### src/rtl/key_entry_if.sv
// Keypad/StateManager bundle for key_entry_manager.
// master drives keys and lock state; slave is the entry manager.
interface key_entry_if #(
  parameter int unsigned MAX_DIGITS = 8
);
  logic                    key_valid;
  logic [3:0]              key_code;
  logic [2:0]              state;
  logic                    is_on;
  logic                    is_star_pressed;
  logic                    correct;
  logic [3:0]              digit_count;
  logic [4*MAX_DIGITS-1:0] entry;
  logic                    pw_updated;

  modport master (
    output key_valid, key_code, state,
    input  is_on, is_star_pressed, correct, digit_count, entry, pw_updated
  );

  modport slave (
    input  key_valid, key_code, state,
    output is_on, is_star_pressed, correct, digit_count, entry, pw_updated
  );
endinterface

### src/rtl/key_entry_manager.sv
// Keypad front end: digit buffer, stored password and is_on/star/correct for StateManager.
// Optional macro KEY_ENTRY_MASK_EN displays occupied nibbles of entry as 4'hF.
module key_entry_manager #(
  parameter int unsigned MAX_DIGITS  = 8,
  parameter int unsigned MIN_DIGITS  = 4,
  parameter logic [31:0] DEFAULT_PW  = 32'h0000_1234,
  parameter int unsigned DEFAULT_LEN = 4,
  parameter int unsigned HOLD_CYCLES = 100000
) (
  input logic        clk,
  input logic        initialize,
  key_entry_if.slave bus
);
  localparam int unsigned ENT_W   = 4 * MAX_DIGITS;
  localparam int unsigned TMR_W   = (HOLD_CYCLES > 1) ? $clog2(HOLD_CYCLES) : 1;
  localparam logic [3:0]  MAX_CNT = 4'(MAX_DIGITS);
  localparam logic [3:0]  MIN_CNT = 4'(MIN_DIGITS);
  localparam logic [3:0]  KEY_STAR = 4'hA;
  localparam logic [3:0]  KEY_HASH = 4'hB;
  localparam logic [3:0]  KEY_CLR  = 4'hC;
  localparam logic [2:0]  ST_OFF   = 3'b000;
  localparam logic [2:0]  ST_ON    = 3'b001;
  localparam logic [2:0]  ST_W1    = 3'b010;
  localparam logic [2:0]  ST_W2    = 3'b011;
  localparam logic [2:0]  ST_RESET = 3'b101;
  localparam logic [2:0]  ST_LOCK  = 3'b111;

  typedef enum logic {ENTRY, HOLD} fsm_e;

  fsm_e             fsm_q, fsm_d;
  logic [ENT_W-1:0] buf_q, buf_d, pw_q, pw_d, disp_q, disp_d;
  logic [3:0]       cnt_q, cnt_d, pwlen_q, pwlen_d;
  logic [2:0]       hold_q, hold_d;
  logic [TMR_W-1:0] tmr_q, tmr_d;
  logic             on_q, on_d, star_q, star_d, corr_q, corr_d, pwu_q, pwu_d;
  logic             locked, digit_ok, is_digit, hold_exit;

  // Length match plus low-nibble compare, qualified by the lock mode.
  function automatic logic eval_correct(input logic [2:0] st, input logic [ENT_W-1:0] b,
                                        input logic [3:0] n, input logic [ENT_W-1:0] p,
                                        input logic [3:0] pn);
    logic m;
    m = (n == pn);
    for (int i = 0; i < int'(MAX_DIGITS); i++)
      if (i < int'(n) && b[4*i +: 4] != p[4*i +: 4]) m = 1'b0;
    case (st)
      ST_ON, ST_W1, ST_W2: return m;
      ST_RESET:            return n >= MIN_CNT;
      default:             return 1'b0;
    endcase
  endfunction

`ifdef KEY_ENTRY_MASK_EN
  function automatic logic [ENT_W-1:0] mask_of(input logic [3:0] n);
    logic [ENT_W-1:0] m;
    m = '0;
    for (int i = 0; i < int'(MAX_DIGITS); i++)
      if (i < int'(n)) m[4*i +: 4] = 4'hF;
    return m;
  endfunction
  assign disp_d = mask_of(cnt_d);
`else
  assign disp_d = buf_d;
`endif

  always_ff @(posedge clk) begin
    if (initialize) begin
      fsm_q   <= ENTRY;
      buf_q   <= '0;
      disp_q  <= '0;
      cnt_q   <= '0;
      pw_q    <= ENT_W'(DEFAULT_PW);
      pwlen_q <= 4'(DEFAULT_LEN);
      hold_q  <= '0;
      tmr_q   <= '0;
      on_q    <= 1'b0;
      star_q  <= 1'b0;
      corr_q  <= 1'b0;
      pwu_q   <= 1'b0;
    end else begin
      fsm_q   <= fsm_d;
      buf_q   <= buf_d;
      disp_q  <= disp_d;
      cnt_q   <= cnt_d;
      pw_q    <= pw_d;
      pwlen_q <= pwlen_d;
      hold_q  <= hold_d;
      tmr_q   <= tmr_d;
      on_q    <= on_d;
      star_q  <= star_d;
      corr_q  <= corr_d;
      pwu_q   <= pwu_d;
    end
  end

  always_comb begin
    fsm_d     = fsm_q;
    buf_d     = buf_q;
    cnt_d     = cnt_q;
    pw_d      = pw_q;
    pwlen_d   = pwlen_q;
    hold_d    = hold_q;
    tmr_d     = tmr_q;
    on_d      = on_q;
    star_d    = 1'b0;
    pwu_d     = 1'b0;
    corr_d    = corr_q;
    locked    = (bus.state == ST_LOCK);
    digit_ok  = bus.state inside {ST_ON, ST_W1, ST_W2, ST_RESET};
    is_digit  = (bus.key_code <= 4'd9);
    hold_exit = (bus.state != hold_q) || (tmr_q == '0);
    case (fsm_q)
      ENTRY: begin
        if (bus.key_valid && !locked) begin
          if (is_digit) begin
            if (digit_ok && cnt_q < MAX_CNT) begin
              buf_d = (buf_q << 4) | ENT_W'(bus.key_code);
              cnt_d = cnt_q + 4'd1;
            end
          end else if (bus.key_code == KEY_CLR) begin
            buf_d = '0;
            cnt_d = '0;
          end else if (bus.key_code == KEY_HASH) begin
            on_d = !on_q;
          end else if (bus.key_code == KEY_STAR) begin
            star_d = 1'b1;
            hold_d = bus.state;
            tmr_d  = TMR_W'(HOLD_CYCLES - 1);
            fsm_d  = HOLD;
          end
        end
        corr_d = eval_correct(bus.state, buf_d, cnt_d, pw_q, pwlen_q);
      end
      HOLD: begin
        tmr_d = tmr_q - TMR_W'(1);
        // Keys landing on the exit cycle are dropped, including '#'.
        if (hold_exit) begin
          fsm_d = ENTRY;
          buf_d = '0;
          cnt_d = '0;
          if (hold_q == ST_RESET && bus.state == ST_OFF && cnt_q >= MIN_CNT) begin
            pw_d    = buf_q;
            pwlen_d = cnt_q;
            pwu_d   = 1'b1;
          end
          corr_d = eval_correct(bus.state, '0, '0, pw_q, pwlen_q);
        end else if (bus.key_valid && bus.key_code == KEY_HASH && !locked) begin
          on_d = !on_q;
        end
      end
      default: fsm_d = ENTRY;
    endcase
  end

  assign bus.is_on           = on_q;
  assign bus.is_star_pressed = star_q;
  assign bus.correct         = corr_q;
  assign bus.digit_count     = cnt_q;
  assign bus.entry           = disp_q;
  assign bus.pw_updated      = pwu_q;
endmodule

### src/flat_wrapper.sv
// flat-port wrapper written by rule: the top's interface ports become plain ports
module key_entry_manager_flat 
#(
  parameter int unsigned MAX_DIGITS  = 8,
  parameter int unsigned MIN_DIGITS  = 4,
  parameter logic [31:0] DEFAULT_PW  = 32'h0000_1234,
  parameter int unsigned DEFAULT_LEN = 4,
  parameter int unsigned HOLD_CYCLES = 100000
)
  (clk, initialize, bus_key_valid, bus_key_code, bus_state, bus_is_on, bus_is_star_pressed, bus_correct, bus_digit_count, bus_entry, bus_pw_updated);
  key_entry_if #(.MAX_DIGITS(MAX_DIGITS)) bus_i ();
  input logic clk;
  input logic initialize;
  input wire logic [$bits(bus_i.key_valid)-1:0] bus_key_valid;
  input wire logic [$bits(bus_i.key_code)-1:0] bus_key_code;
  input wire logic [$bits(bus_i.state)-1:0] bus_state;
  output wire logic [$bits(bus_i.is_on)-1:0] bus_is_on;
  output wire logic [$bits(bus_i.is_star_pressed)-1:0] bus_is_star_pressed;
  output wire logic [$bits(bus_i.correct)-1:0] bus_correct;
  output wire logic [$bits(bus_i.digit_count)-1:0] bus_digit_count;
  output wire logic [$bits(bus_i.entry)-1:0] bus_entry;
  output wire logic [$bits(bus_i.pw_updated)-1:0] bus_pw_updated;
  assign bus_i.key_valid = bus_key_valid;
  assign bus_i.key_code = bus_key_code;
  assign bus_i.state = bus_state;
  assign bus_is_on = bus_i.is_on;
  assign bus_is_star_pressed = bus_i.is_star_pressed;
  assign bus_correct = bus_i.correct;
  assign bus_digit_count = bus_i.digit_count;
  assign bus_entry = bus_i.entry;
  assign bus_pw_updated = bus_i.pw_updated;
  key_entry_manager #(.MAX_DIGITS(MAX_DIGITS), .MIN_DIGITS(MIN_DIGITS), .DEFAULT_PW(DEFAULT_PW), .DEFAULT_LEN(DEFAULT_LEN), .HOLD_CYCLES(HOLD_CYCLES)) u_core (.clk(clk), .initialize(initialize), .bus(bus_i));
endmodule
### config.mk
export PLATFORM = asap7
export DESIGN_NAME = key_entry_manager_flat
export DESIGN_NICKNAME = d
export VERILOG_FILES = /design/src/rtl/key_entry_if.sv /design/src/rtl/key_entry_manager.sv /design/src/flat_wrapper.sv
export SDC_FILE = /design/constraint.sdc
export NUM_CORES = 1
export LEC_CHECK = 0
export ABC_AREA = 1
export BUFFER_PORTS_ARGS = -buffer_cell BUFx2_ASAP7_75t_R
export CAP_MARGIN = 15
export CORE_UTILIZATION = 61
export CORNER = TC
export DETAILED_ROUTE_END_ITERATION = 8
export GPL_TIMING_DRIVEN = 1
export PLACE_DENSITY = 0.82
export SKIP_LAST_GASP = 1
export SLEW_MARGIN = 10
export SYNTH_ARGS = -nofsm -noshare
export SYNTH_HDL_FRONTEND = slang
export SYNTH_SLANG_ARGS = --single-unit
### constraint.sdc
# times in ps, capacitances in fF
create_clock -name clk -period 470 [get_ports clk]
set_clock_uncertainty 5 [all_clocks]
set_input_delay 70.5 -clock clk [delete_from_list [all_inputs] [get_ports clk]]
set_output_delay 70.5 -clock clk [all_outputs]
set_load 5 [all_outputs]
==> impl_metrics.py, run 1 <==
metrics = {
    "detailed_routing": {
        "drt_iter0_drc": 127,
        "via_count": 6381,
        "wl_m4_um": 163,
        "drc": 0,
        "wl_m3_um": 862,
        "drt-total-wl_um": 1690,
        "wirelength_m2_um": 623,
        "wl_per_cell_um": 1.95,
        "vias_per_cell": 7.35,
        "first_pass_iters": 4,
        "drtAntennaViolNets": 0,
    },
    "clock_tree": {
        "cts_setup_buffers": 0,
        "numCtsBuffers": 9,
        "clock_path_buffers": 2,
        "clock-sinks": 97,
        "htreeDepth": 3,
        "cts-root-buf": "BUFx4",
        "cts_tree": "done",
        "cts_resized": 0,
        "clk_pin_slew_ps": 27,
        "cts_hold_buf": 0,
        "clk_latency_ps": 67,
    },
    "floorplanning": {
        "ioPinCount": 50,
        "die_y_um": 14.2,
        "die-area_um2": 202,
        "fp.coreArea_um2": 144,
        "num_rows": 44,
        "dieWidth_um": 14.2,
        "start_util": 0.631,
    },
    "hold_path": {
        "holdCritPathClass": "in2reg",
    },
    "synth": {
        "synth.net_count": 753,
        "avgSynthCellArea_um2": 0.123,
        "netlist_area_um2": 91.1,
        "synth_warnings": 1,
        "synth.distinct_cells": 34,
        "synthAdderAreaFrac": 0,
        "synth_seq_cells": 97,
        "synthCells": 743,
        "synth-xor-area-share": 0.0444,
        "synth_comb_area_leader": "simple AND/OR/NAND/NOR gates",
        "ys_seq_area_frac": 0.311,
        "synth-simple-area-share": 0.283,
        "synth_compound_area_frac": 0.272,
    },
    "timing": {
        "tns_ps": 0,
        "slew_headroom": 0.492,
        "period_minus_slack_ps": 391,
        "hold_viol_final": 0,
        "tightest_slew_ps": 163,
        "rsz0062_at_grt": "no",
        "finalCritPeriodShare": 0.833,
        "slew_viol_final": 0,
        "setup_viol": 0,
        "worst_slack_ps": 78.7,
        "fmax_mhz": 2560,
    },
    "final_layout": {
        "syn2layout_area_growth_pct": 6.10,
        "finalNetCount": 785,
        "antenna_cells": 0,
        "final_layout_size_suffix_gt1_frac": 0.286,
    },
    "place": {
        "port_buffers": 49,
        "gp_congestion": 0.557,
        "dpl.hpwl_um": 1220,
        "dp_worst_setup_slack_ps": 25.7,
    },
    "power": {
        "ir_drop_uv": 1890,
        "leakage_nw": 91.6,
        "p_per_area_mw_per_mm2": 5170,
    },
    "grt": {
        "gr-total-overflow": 0,
        "grt_pass1_vias": 6119,
        "grtUsageTotal": 0.108,
        "grt_pass1_wl_um": 2820,
        "grt_max_degree": 74,
    },
    "status": {
        "status": "complete, no violations",
    },
    "flow_run": {
        "max_cap_violations": 0,
    },
    "setup_path": {
        "cp_max_fo": 20,
        "crit_type": "reg2reg",
        "rrSetupSlack_ps": 79,
        "crit_arrival_ps": 438,
        "cp-start-kind": "flop",
        "cp.required_ps": 517,
        "cp-end-kind": "flop",
    },
}
[path summary, 6_finish.rpt]
kind | start | endpoint | cells past startpoint
max | u_core.bus.digit_count[3] | u_core.bus.correct | 15
min | bus_state[1] | u_core.hold_q[1] | 2
max reg2reg | u_core.bus.digit_count[3] | u_core.bus.correct | 15
min reg2reg | u_core.hold_q[0] | u_core.hold_q[0] | 1
[layout by cell type, fill, tap and decap left out, drive strengths merged]
| master | count |
|---|---|
| NAND2 | 108 |
| INV | 98 |
| DFFHQN | 97 |
| BUF | 80 |
| AOI21 | 58 |
| AND2 | 55 |
| OAI21 | 54 |
| NOR2 | 45 |
| OA211 | 32 |
| NAND3 | 25 |
| AO21 | 22 |
| AO32 | 20 |
| OA21 | 17 |
| XNOR2 | 16 |
| AO22 | 13 |
| AND3 | 10 |
| XOR2 | 9 |
| OR3 | 7 |
| AND4 | 6 |
| OR4 | 3 |
| AOI22 | 2 |
| NOR3 | 2 |
| AND5 | 1 |
[stage by stage]
step	cells	instance area (um^2)	hold WS (ps)	util	total power, mW
after detailed placement	852	95.0	53.6	0.658	0.374
after CTS	868	96.6	30.6	0.669	0.500
after global placement	852	95.0	53.4	0.658	0.372
final	868	96.6	33.3	0.669	0.499
after floorplan	743	91.1	50.9	-	0.359
after global routing	868	96.6	27.8	0.669	0.513
[cells in the mapped netlist, drive strengths merged]
master,instances,area share
AND2,55,0.053
AND3,10,0.0096
AND4,6,0.0067
AND5,1,0.0013
AO21,22,0.021
AO22,13,0.019
AO32,20,0.026
AOI21,58,0.074
AOI22,2,0.0032
BUF,44,0.042
DFFHQN,97,0.31
INV,97,0.048
NAND2,108,0.11
NAND3,25,0.045
NOR2,45,0.045
NOR3,2,0.0050
OA21,17,0.019
OA211,32,0.041
OAI21,54,0.069
OR3,7,0.0067
OR4,3,0.0034
XNOR2,16,0.028
XOR2,9,0.016
[state kept, by name, summed over array words and instances, names as in the netlist]
register,cells
u_core.bus.is_on,1
u_core.fsm_q,1
u_core.pw_q,32
u_core.bus.pw_updated,1
u_core.pwlen_q,4
u_core.tmr_q,17
u_core.bus.correct,1
u_core.buf_q,32
u_core.bus.digit_count,4
u_core.hold_q,3
u_core.bus.is_star_pressed,1
[power breakdown]
part | switching (mW) | internal [mW] | leakage [nW]
sequential | 0.00515 | 0.250 | 21.3
clock | 0.0790 | 0.0568 | 1.90
combinational | 0.0667 | 0.0411 | 68.4
total | 0.151 | 0.348 | 91.6
[area by class of cell]
type,count,area (um^2)
repair buffers,65,5.15
well taps,88,2.57
inverters,97,4.36
flip-flops and latches,97,28.3
clock buffers,15,1.57
fillers,772,47.7
clock inverters,1,0.0729
multi-input cells,505,54.6
[logic make-up after synthesis]
kind of cell | Yosys count
flip-flops | 97
buffers and inverters | 141
XOR/XNOR | 25
AND/OR/NAND/NOR | 262
AO/OA/AOI/OAI | 218
[layer usage]
metal	up-vias	global-route usage	part of all wire
M7	-	0	0
M5	0	0.0312	0.025
M4	45	0.0249	0.096
M2	3445	0.242	0.37
M1	2520	-	-
M6	0	0	0
M3	371	0.226	0.51
[worst max-delay path: stages (launching register included)]
cell and delay, ps:
DFFHQNx1 67, OAI21x1 18, NOR2x2 18, BUFx6f 33, NAND2x2 21, BUFx3 40
NAND2x1 17, AOI21x1 17, XNOR2x2 40, NOR2x1 15, AOI21x1 14, NOR2x1 14
NAND2x1 12, OAI21x1 14, NAND2x1 11, AOI21x1 13
No activity file was read; power rests on OpenSTA's default activity.
==> run 2, diff against run 1 <==
--- a/config.mk
+++ b/config.mk
@@ -8,11 +8,11 @@
 export ABC_AREA = 1
 export BUFFER_PORTS_ARGS = -buffer_cell BUFx2_ASAP7_75t_R
 export CAP_MARGIN = 15
-export CORE_UTILIZATION = 61
+export CORE_UTILIZATION = 55
 export CORNER = TC
 export DETAILED_ROUTE_END_ITERATION = 8
 export GPL_TIMING_DRIVEN = 1
-export PLACE_DENSITY = 0.82
+export PLACE_DENSITY = 0.78
 export SKIP_LAST_GASP = 1
 export SLEW_MARGIN = 10
 export SYNTH_ARGS = -nofsm -noshare
==> constraint.sdc (replaced) <==
# times in ps, capacitances in fF
create_clock -name clk -period 320 [get_ports clk]
set_clock_uncertainty 5 [all_clocks]
set_input_delay 48 -clock clk [delete_from_list [all_inputs] [get_ports clk]]
set_output_delay 48 -clock clk [all_outputs]
set_load 5 [all_outputs]
==> impl_metrics.py, run 2 (synthesis gave the netlist of run 1 again) <==
metrics = {
    "grt": {
        "grtUsageTotal": 0.101,
        "grt_pass1_vias": 6354,
        "grt_pass1_wl_um": 2970,
        "gr-total-overflow": 0,
        "grt_max_degree": 59,
    },
    "detailed_routing": {
        "drt_iter0_drc": 119,
        "wl_per_cell_um": 1.93,
        "drc": 0,
        "via_count": 6696,
        "wl_m4_um": 184,
        "drtAntennaViolNets": 0,
        "wirelength_m2_um": 673,
        "vias_per_cell": 7.15,
        "drt-total-wl_um": 1810,
        "wl_m3_um": 922,
        "top_layer": "M5",
        "first_pass_iters": 4,
    },
    "status": {
        "violations": "setup timing",
        "status": "finished with violations",
    },
    "clock_tree": {
        "numCtsBuffers": 9,
        "clock_path_buffers": 2,
        "cts_hold_buf": 0,
        "clk_latency_ps": 69,
        "clock-sinks": 97,
        "htreeDepth": 3,
        "cts_tree": "done",
        "clk_pin_slew_ps": 33,
        "cts-root-buf": "BUFx4",
    },
    "setup_path": {
        "startpoint": "u_core.bus.digit_count[3]",
        "crit_type": "reg2reg",
        "rr_worst_depth": 15,
        "cp-end-kind": "flop",
        "cp.required_ps": 369,
        "r2r-end": "u_core.bus.correct",
        "rrSetupSlack_ps": -38,
        "critPathCapture": "u_core.bus.correct",
        "cp_max_fo": 4,
        "r2r_start": "u_core.bus.digit_count[3]",
        "cp-start-kind": "flop",
        "crit_arrival_ps": 407,
    },
    "timing": {
        "slew_viol_final": 0,
        "rsz0062_at_grt": "yes",
        "finalCritPeriodShare": 1.12,
        "hold_viol_final": 0,
        "tightest_slew_ps": 104,
        "worst_slack_ps": -37.8,
        "slew_headroom": 0.674,
        "timing.hold.ws_ps": 15.6,
        "period_minus_slack_ps": 358,
        "tns_ps": -37.8,
        "setup_viol": 1,
        "fmax_mhz": 2790,
    },
    "place": {
        "port_buffers": 49,
        "dpl.hpwl_um": 1380,
        "dp_worst_setup_slack_ps": -60.3,
        "dp_cells": 917,
        "gp_congestion": 0.617,
    },
    "floorplanning": {
        "start_util": 0.561,
        "die_y_um": 14.9,
        "die-area_um2": 221,
        "num_rows": 47,
        "ioPinCount": 50,
        "dieWidth_um": 14.9,
        "fp.coreArea_um2": 162,
    },
    "final_layout": {
        "syn2layout_area_growth_pct": 15.2,
        "final_common_cell": "NAND2x1",
        "fin_util": 0.646,
        "instances_no_fill": 937,
        "multi_input_area_um2": 54.8,
        "finalNetCount": 848,
        "seqCellArea_um2": 28.3,
        "reg_top3": "u_core.buf_q: 32 flops, u_core.pw_q: 32 flops, u_core.tmr_q: 17 flops",
        "most-common-layout-cells": "NAND2x1 (101), DFFHQNx1 (97), INVx1 (90), AOI21x1 (58), BUFx3 (58)",
        "fill_cells": 851,
        "final_layout_size_suffix_gt1_frac": 0.345,
        "antenna_cells": 0,
    },
    "flow_run": {
        "max_cap_violations": 0,
    },
    "hold_path": {
        "hold_depth": 3,
        "holdCritPathClass": "in2reg",
    },
    "power": {
        "ir_drop_uv": 3460,
        "p_per_area_mw_per_mm2": 7590,
        "leakage_nw": 106,
    },
}
==> run 2: what timing repair did <==
| item | 4_1_cts | 5_1_grt |
|---|---|---|
| endpoints found under the setup margin | 1 | 1 |
| pin swaps | 2 | 4 |
| setup buffers | 1 | 3 |
| gates resized for setup | 3 | 0 |
==> run 2: final cells by class <==
type	count	area share
flip-flops and latches	97	0.270
repair buffers	128	0.112
multi-input cells	505	0.522
inverters	97	0.0420
clock inverters	6	0.0147
clock buffers	10	0.0129
well taps	94	0.0261
==> run 2: worst max-delay path, cell delays in order, from the launching register on <==
cell	delay, ps
DFFHQNx1	67
OAI21x1	21
NOR2x2	23
BUFx3	26
NAND3x2	14
BUFx3	24
OAI21x1	24
BUFx3	28
OAI21x1	11
AOI21x1	17
NAND2x1	13
AOI21x1	16
NAND3x1	14
OAI21x1	15
NAND2x1	11
AOI21x1	13
==> run 2: how the worst min path moves through the flow <==
stage,startpoint,end,slack [ps]
after global placement,u_core.hold_q[2],u_core.hold_q[2],52
after CTS,initialize,u_core.tmr_q[0],14
after global routing,initialize,u_core.tmr_q[0],12
after detailed placement,u_core.hold_q[2],u_core.hold_q[2],53
after floorplan,u_core.hold_q[2],u_core.hold_q[2],51
final,initialize,u_core.tmr_q[0],16
==> run 2: through the flow <==
step	total power, mW	area (um^2)
6_report	0.797	105
5_1_grt	0.816	105
3_3_place_gp	0.562	101
4_1_cts	0.798	105
2_1_floorplan	0.530	91.6
3_5_place_dp	0.565	101
==> run 2: power breakdown <==
part           total [mW]  switching, mW  internal (mW)
clock network       0.246          0.148         0.0976
logic               0.177          0.102         0.0741
registers           0.374        0.00728          0.367
total               0.797          0.258          0.539
==> run 2: metal layers <==
layer  vias up  GRT usage
M4          37     0.0280
M3         358      0.212
M7           -          0
M1        2646          -
M5           0     0.0193
M6           0          0
M2        3655      0.227
==> run 3, diff against run 2 <==
--- a/config.mk
+++ b/config.mk
@@ -12,7 +12,7 @@
 export CORNER = TC
 export DETAILED_ROUTE_END_ITERATION = 8
 export GPL_TIMING_DRIVEN = 1
-export PLACE_DENSITY = 0.78
+export PLACE_DENSITY = 0.82
 export SKIP_LAST_GASP = 1
 export SLEW_MARGIN = 10
 export SYNTH_ARGS = -nofsm -noshare
==> impl_metrics.py, run 3 (synthesis gave the netlist of run 1 again) <==
metrics = {
    "status": {
        "status": "finished with violations",
        "violations": "setup timing",
    },
    "timing": {
        "hold_viol_final": 0,
        "finalCritPeriodShare": 1.10,
        "worst_slack_ps": -32.3,
        "tns_ps": -32.3,
        "period_minus_slack_ps": 352,
        "slew_viol_final": 0,
        "rsz0062_at_grt": "yes",
        "fmax_mhz": 2840,
        "tightest_slew_ps": 83.8,
        "setup_viol": 1,
        "slew_headroom": 0.738,
    },
    "final_layout": {
        "fin_area_um2": 106,
        "finalNetCount": 858,
        "final_common_cell": "NAND2x1",
        "reg_top3": "u_core.buf_q: 32 flops, u_core.pw_q: 32 flops, u_core.tmr_q: 17 flops",
        "syn2layout_area_growth_pct": 16.5,
        "antenna_cells": 0,
        "final_layout_size_suffix_gt1_frac": 0.353,
        "fill_cells": 754,
        "most-common-layout-cells": "NAND2x1 (101), DFFHQNx1 (97), INVx1 (90), BUFx3 (61), AOI21x1 (58)",
    },
    "setup_path": {
        "crit_arrival_ps": 402,
        "cp_max_fo": 7,
        "cp.required_ps": 369,
        "cp-end-kind": "flop",
        "crit_type": "reg2reg",
        "rr_worst_depth": 15,
        "cp-start-kind": "flop",
    },
    "power": {
        "p_switching_uw": 256,
        "ir_drop_uv": 2920,
        "p_comb_frac": 0.218,
        "swShare": 0.309,
        "pwr-share-seq": 0.451,
        "leakage_nw": 109,
        "p_per_area_mw_per_mm2": 7820,
        "pwr-share-clk": 0.331,
        "intPower_uw": 574,
        "finalPower_uw": 830,
    },
    "floorplanning": {
        "start_util": 0.561,
        "fp.coreArea_um2": 162,
        "num_rows": 47,
        "die-area_um2": 221,
        "dieWidth_um": 14.9,
        "ioPinCount": 50,
        "die_y_um": 14.9,
    },
    "grt": {
        "grtUsageTotal": 0.106,
        "grt_pass1_wl_um": 3100,
        "grt_pass1_vias": 6409,
        "grt_max_degree": 28,
        "gr-total-overflow": 0,
    },
    "flow_run": {
        "max_cap_violations": 0,
    },
    "hold_path": {
        "holdCritPathClass": "in2reg",
        "hold_depth": 2,
    },
    "clock_tree": {
        "cts_hold_buf": 0,
        "htreeDepth": 3,
        "numCtsBuffers": 9,
        "clock_path_buffers": 2,
        "clk_pin_slew_ps": 33,
        "cts-root-buf": "BUFx4",
        "clock-sinks": 97,
        "cts_tree": "done",
        "clk_latency_ps": 69,
    },
    "detailed_routing": {
        "wirelength_m2_um": 699,
        "drtAntennaViolNets": 0,
        "drt-total-wl_um": 1900,
        "wl_m4_um": 187,
        "wl_m3_um": 972,
        "vias_per_cell": 7.19,
        "drc": 0,
        "wl_per_cell_um": 2.00,
        "drt_iter0_drc": 114,
        "via_count": 6807,
        "first_pass_iters": 4,
    },
    "place": {
        "placed_area_um2": 103,
        "port_buffers": 49,
        "gp_congestion": 0.595,
        "dpl.hpwl_um": 1430,
    },
}
run 3: final timing paths:
kind / start / to / slack [ps]
max: u_core.bus.digit_count[3] / u_core.bus.correct / -32
min: initialize / u_core.tmr_q[12] / 8
max reg2reg: u_core.bus.digit_count[3] / u_core.bus.correct / -32
min reg2reg: u_core.hold_q[2] / u_core.hold_q[2] / 55
run 3: repair_timing:
item	4_1_cts	5_1_grt
resized for setup	4	0
gates cloned	2	0
setup buffers	2	1
endpoints found under the setup margin	1	2
pin swaps	2	0
run 3: stage by stage:
step,setup slack (ps),hold WS [ps],util,instances
4_1_cts,-32.0,6.60,0.653,946
3_5_place_dp,-61.7,55.0,0.632,926
3_3_place_gp,-52.6,52.7,0.632,926
6_report,-32.3,8.21,0.653,947
5_1_grt,-46.8,5.75,0.653,947
2_1_floorplan,-43.3,50.9,-,743
run 3: power by group through the flow:
| stage | logic, mW | clock network [mW] | registers (mW) |
|---|---|---|---|
| 2_1_floorplan | 0.140 | 0 | 0.390 |
| 3_3_place_gp | 0.176 | 0 | 0.390 |
| 3_5_place_dp | 0.179 | 0 | 0.390 |
| 4_1_cts | 0.181 | 0.276 | 0.374 |
| 5_1_grt | 0.189 | 0.286 | 0.375 |
| 6_report | 0.181 | 0.275 | 0.374 |
run 3: critical path: stages (launching register included):
cell      delay [ps]
DFFHQNx1          64
OAI21x1           19
NOR2x2            20
NAND2x2           16
NOR2x2            23
BUFx6f            27
NAND2x1           12
AOI21x1           16
XNOR2x2           38
NOR2x1            15
AOI21x1           13
NOR2x1            14
NAND2x1           11
OAI21x1           14
NAND2x1           12
AOI21x1           13
run 3: layout make-up:
class                   instances  area [um^2]  share of cell area
clock buffers                  12         1.91              0.0180
clock inverters                 4        0.962             0.00907
inverters                      97         4.40              0.0415
multi-input cells             505         54.8               0.516
flip-flops and latches         97         28.3               0.267
well taps                      94         2.74              0.0258
repair buffers                138         13.0               0.122
run 3: layer usage:
layer | GRT usage | share of wire
M2 | 0.242 | 0.37
M3 | 0.223 | 0.51
M4 | 0.0199 | 0.099
M5 | 0.0259 | 0.019
M6 | 0 | 0
M7 | 0 | 0
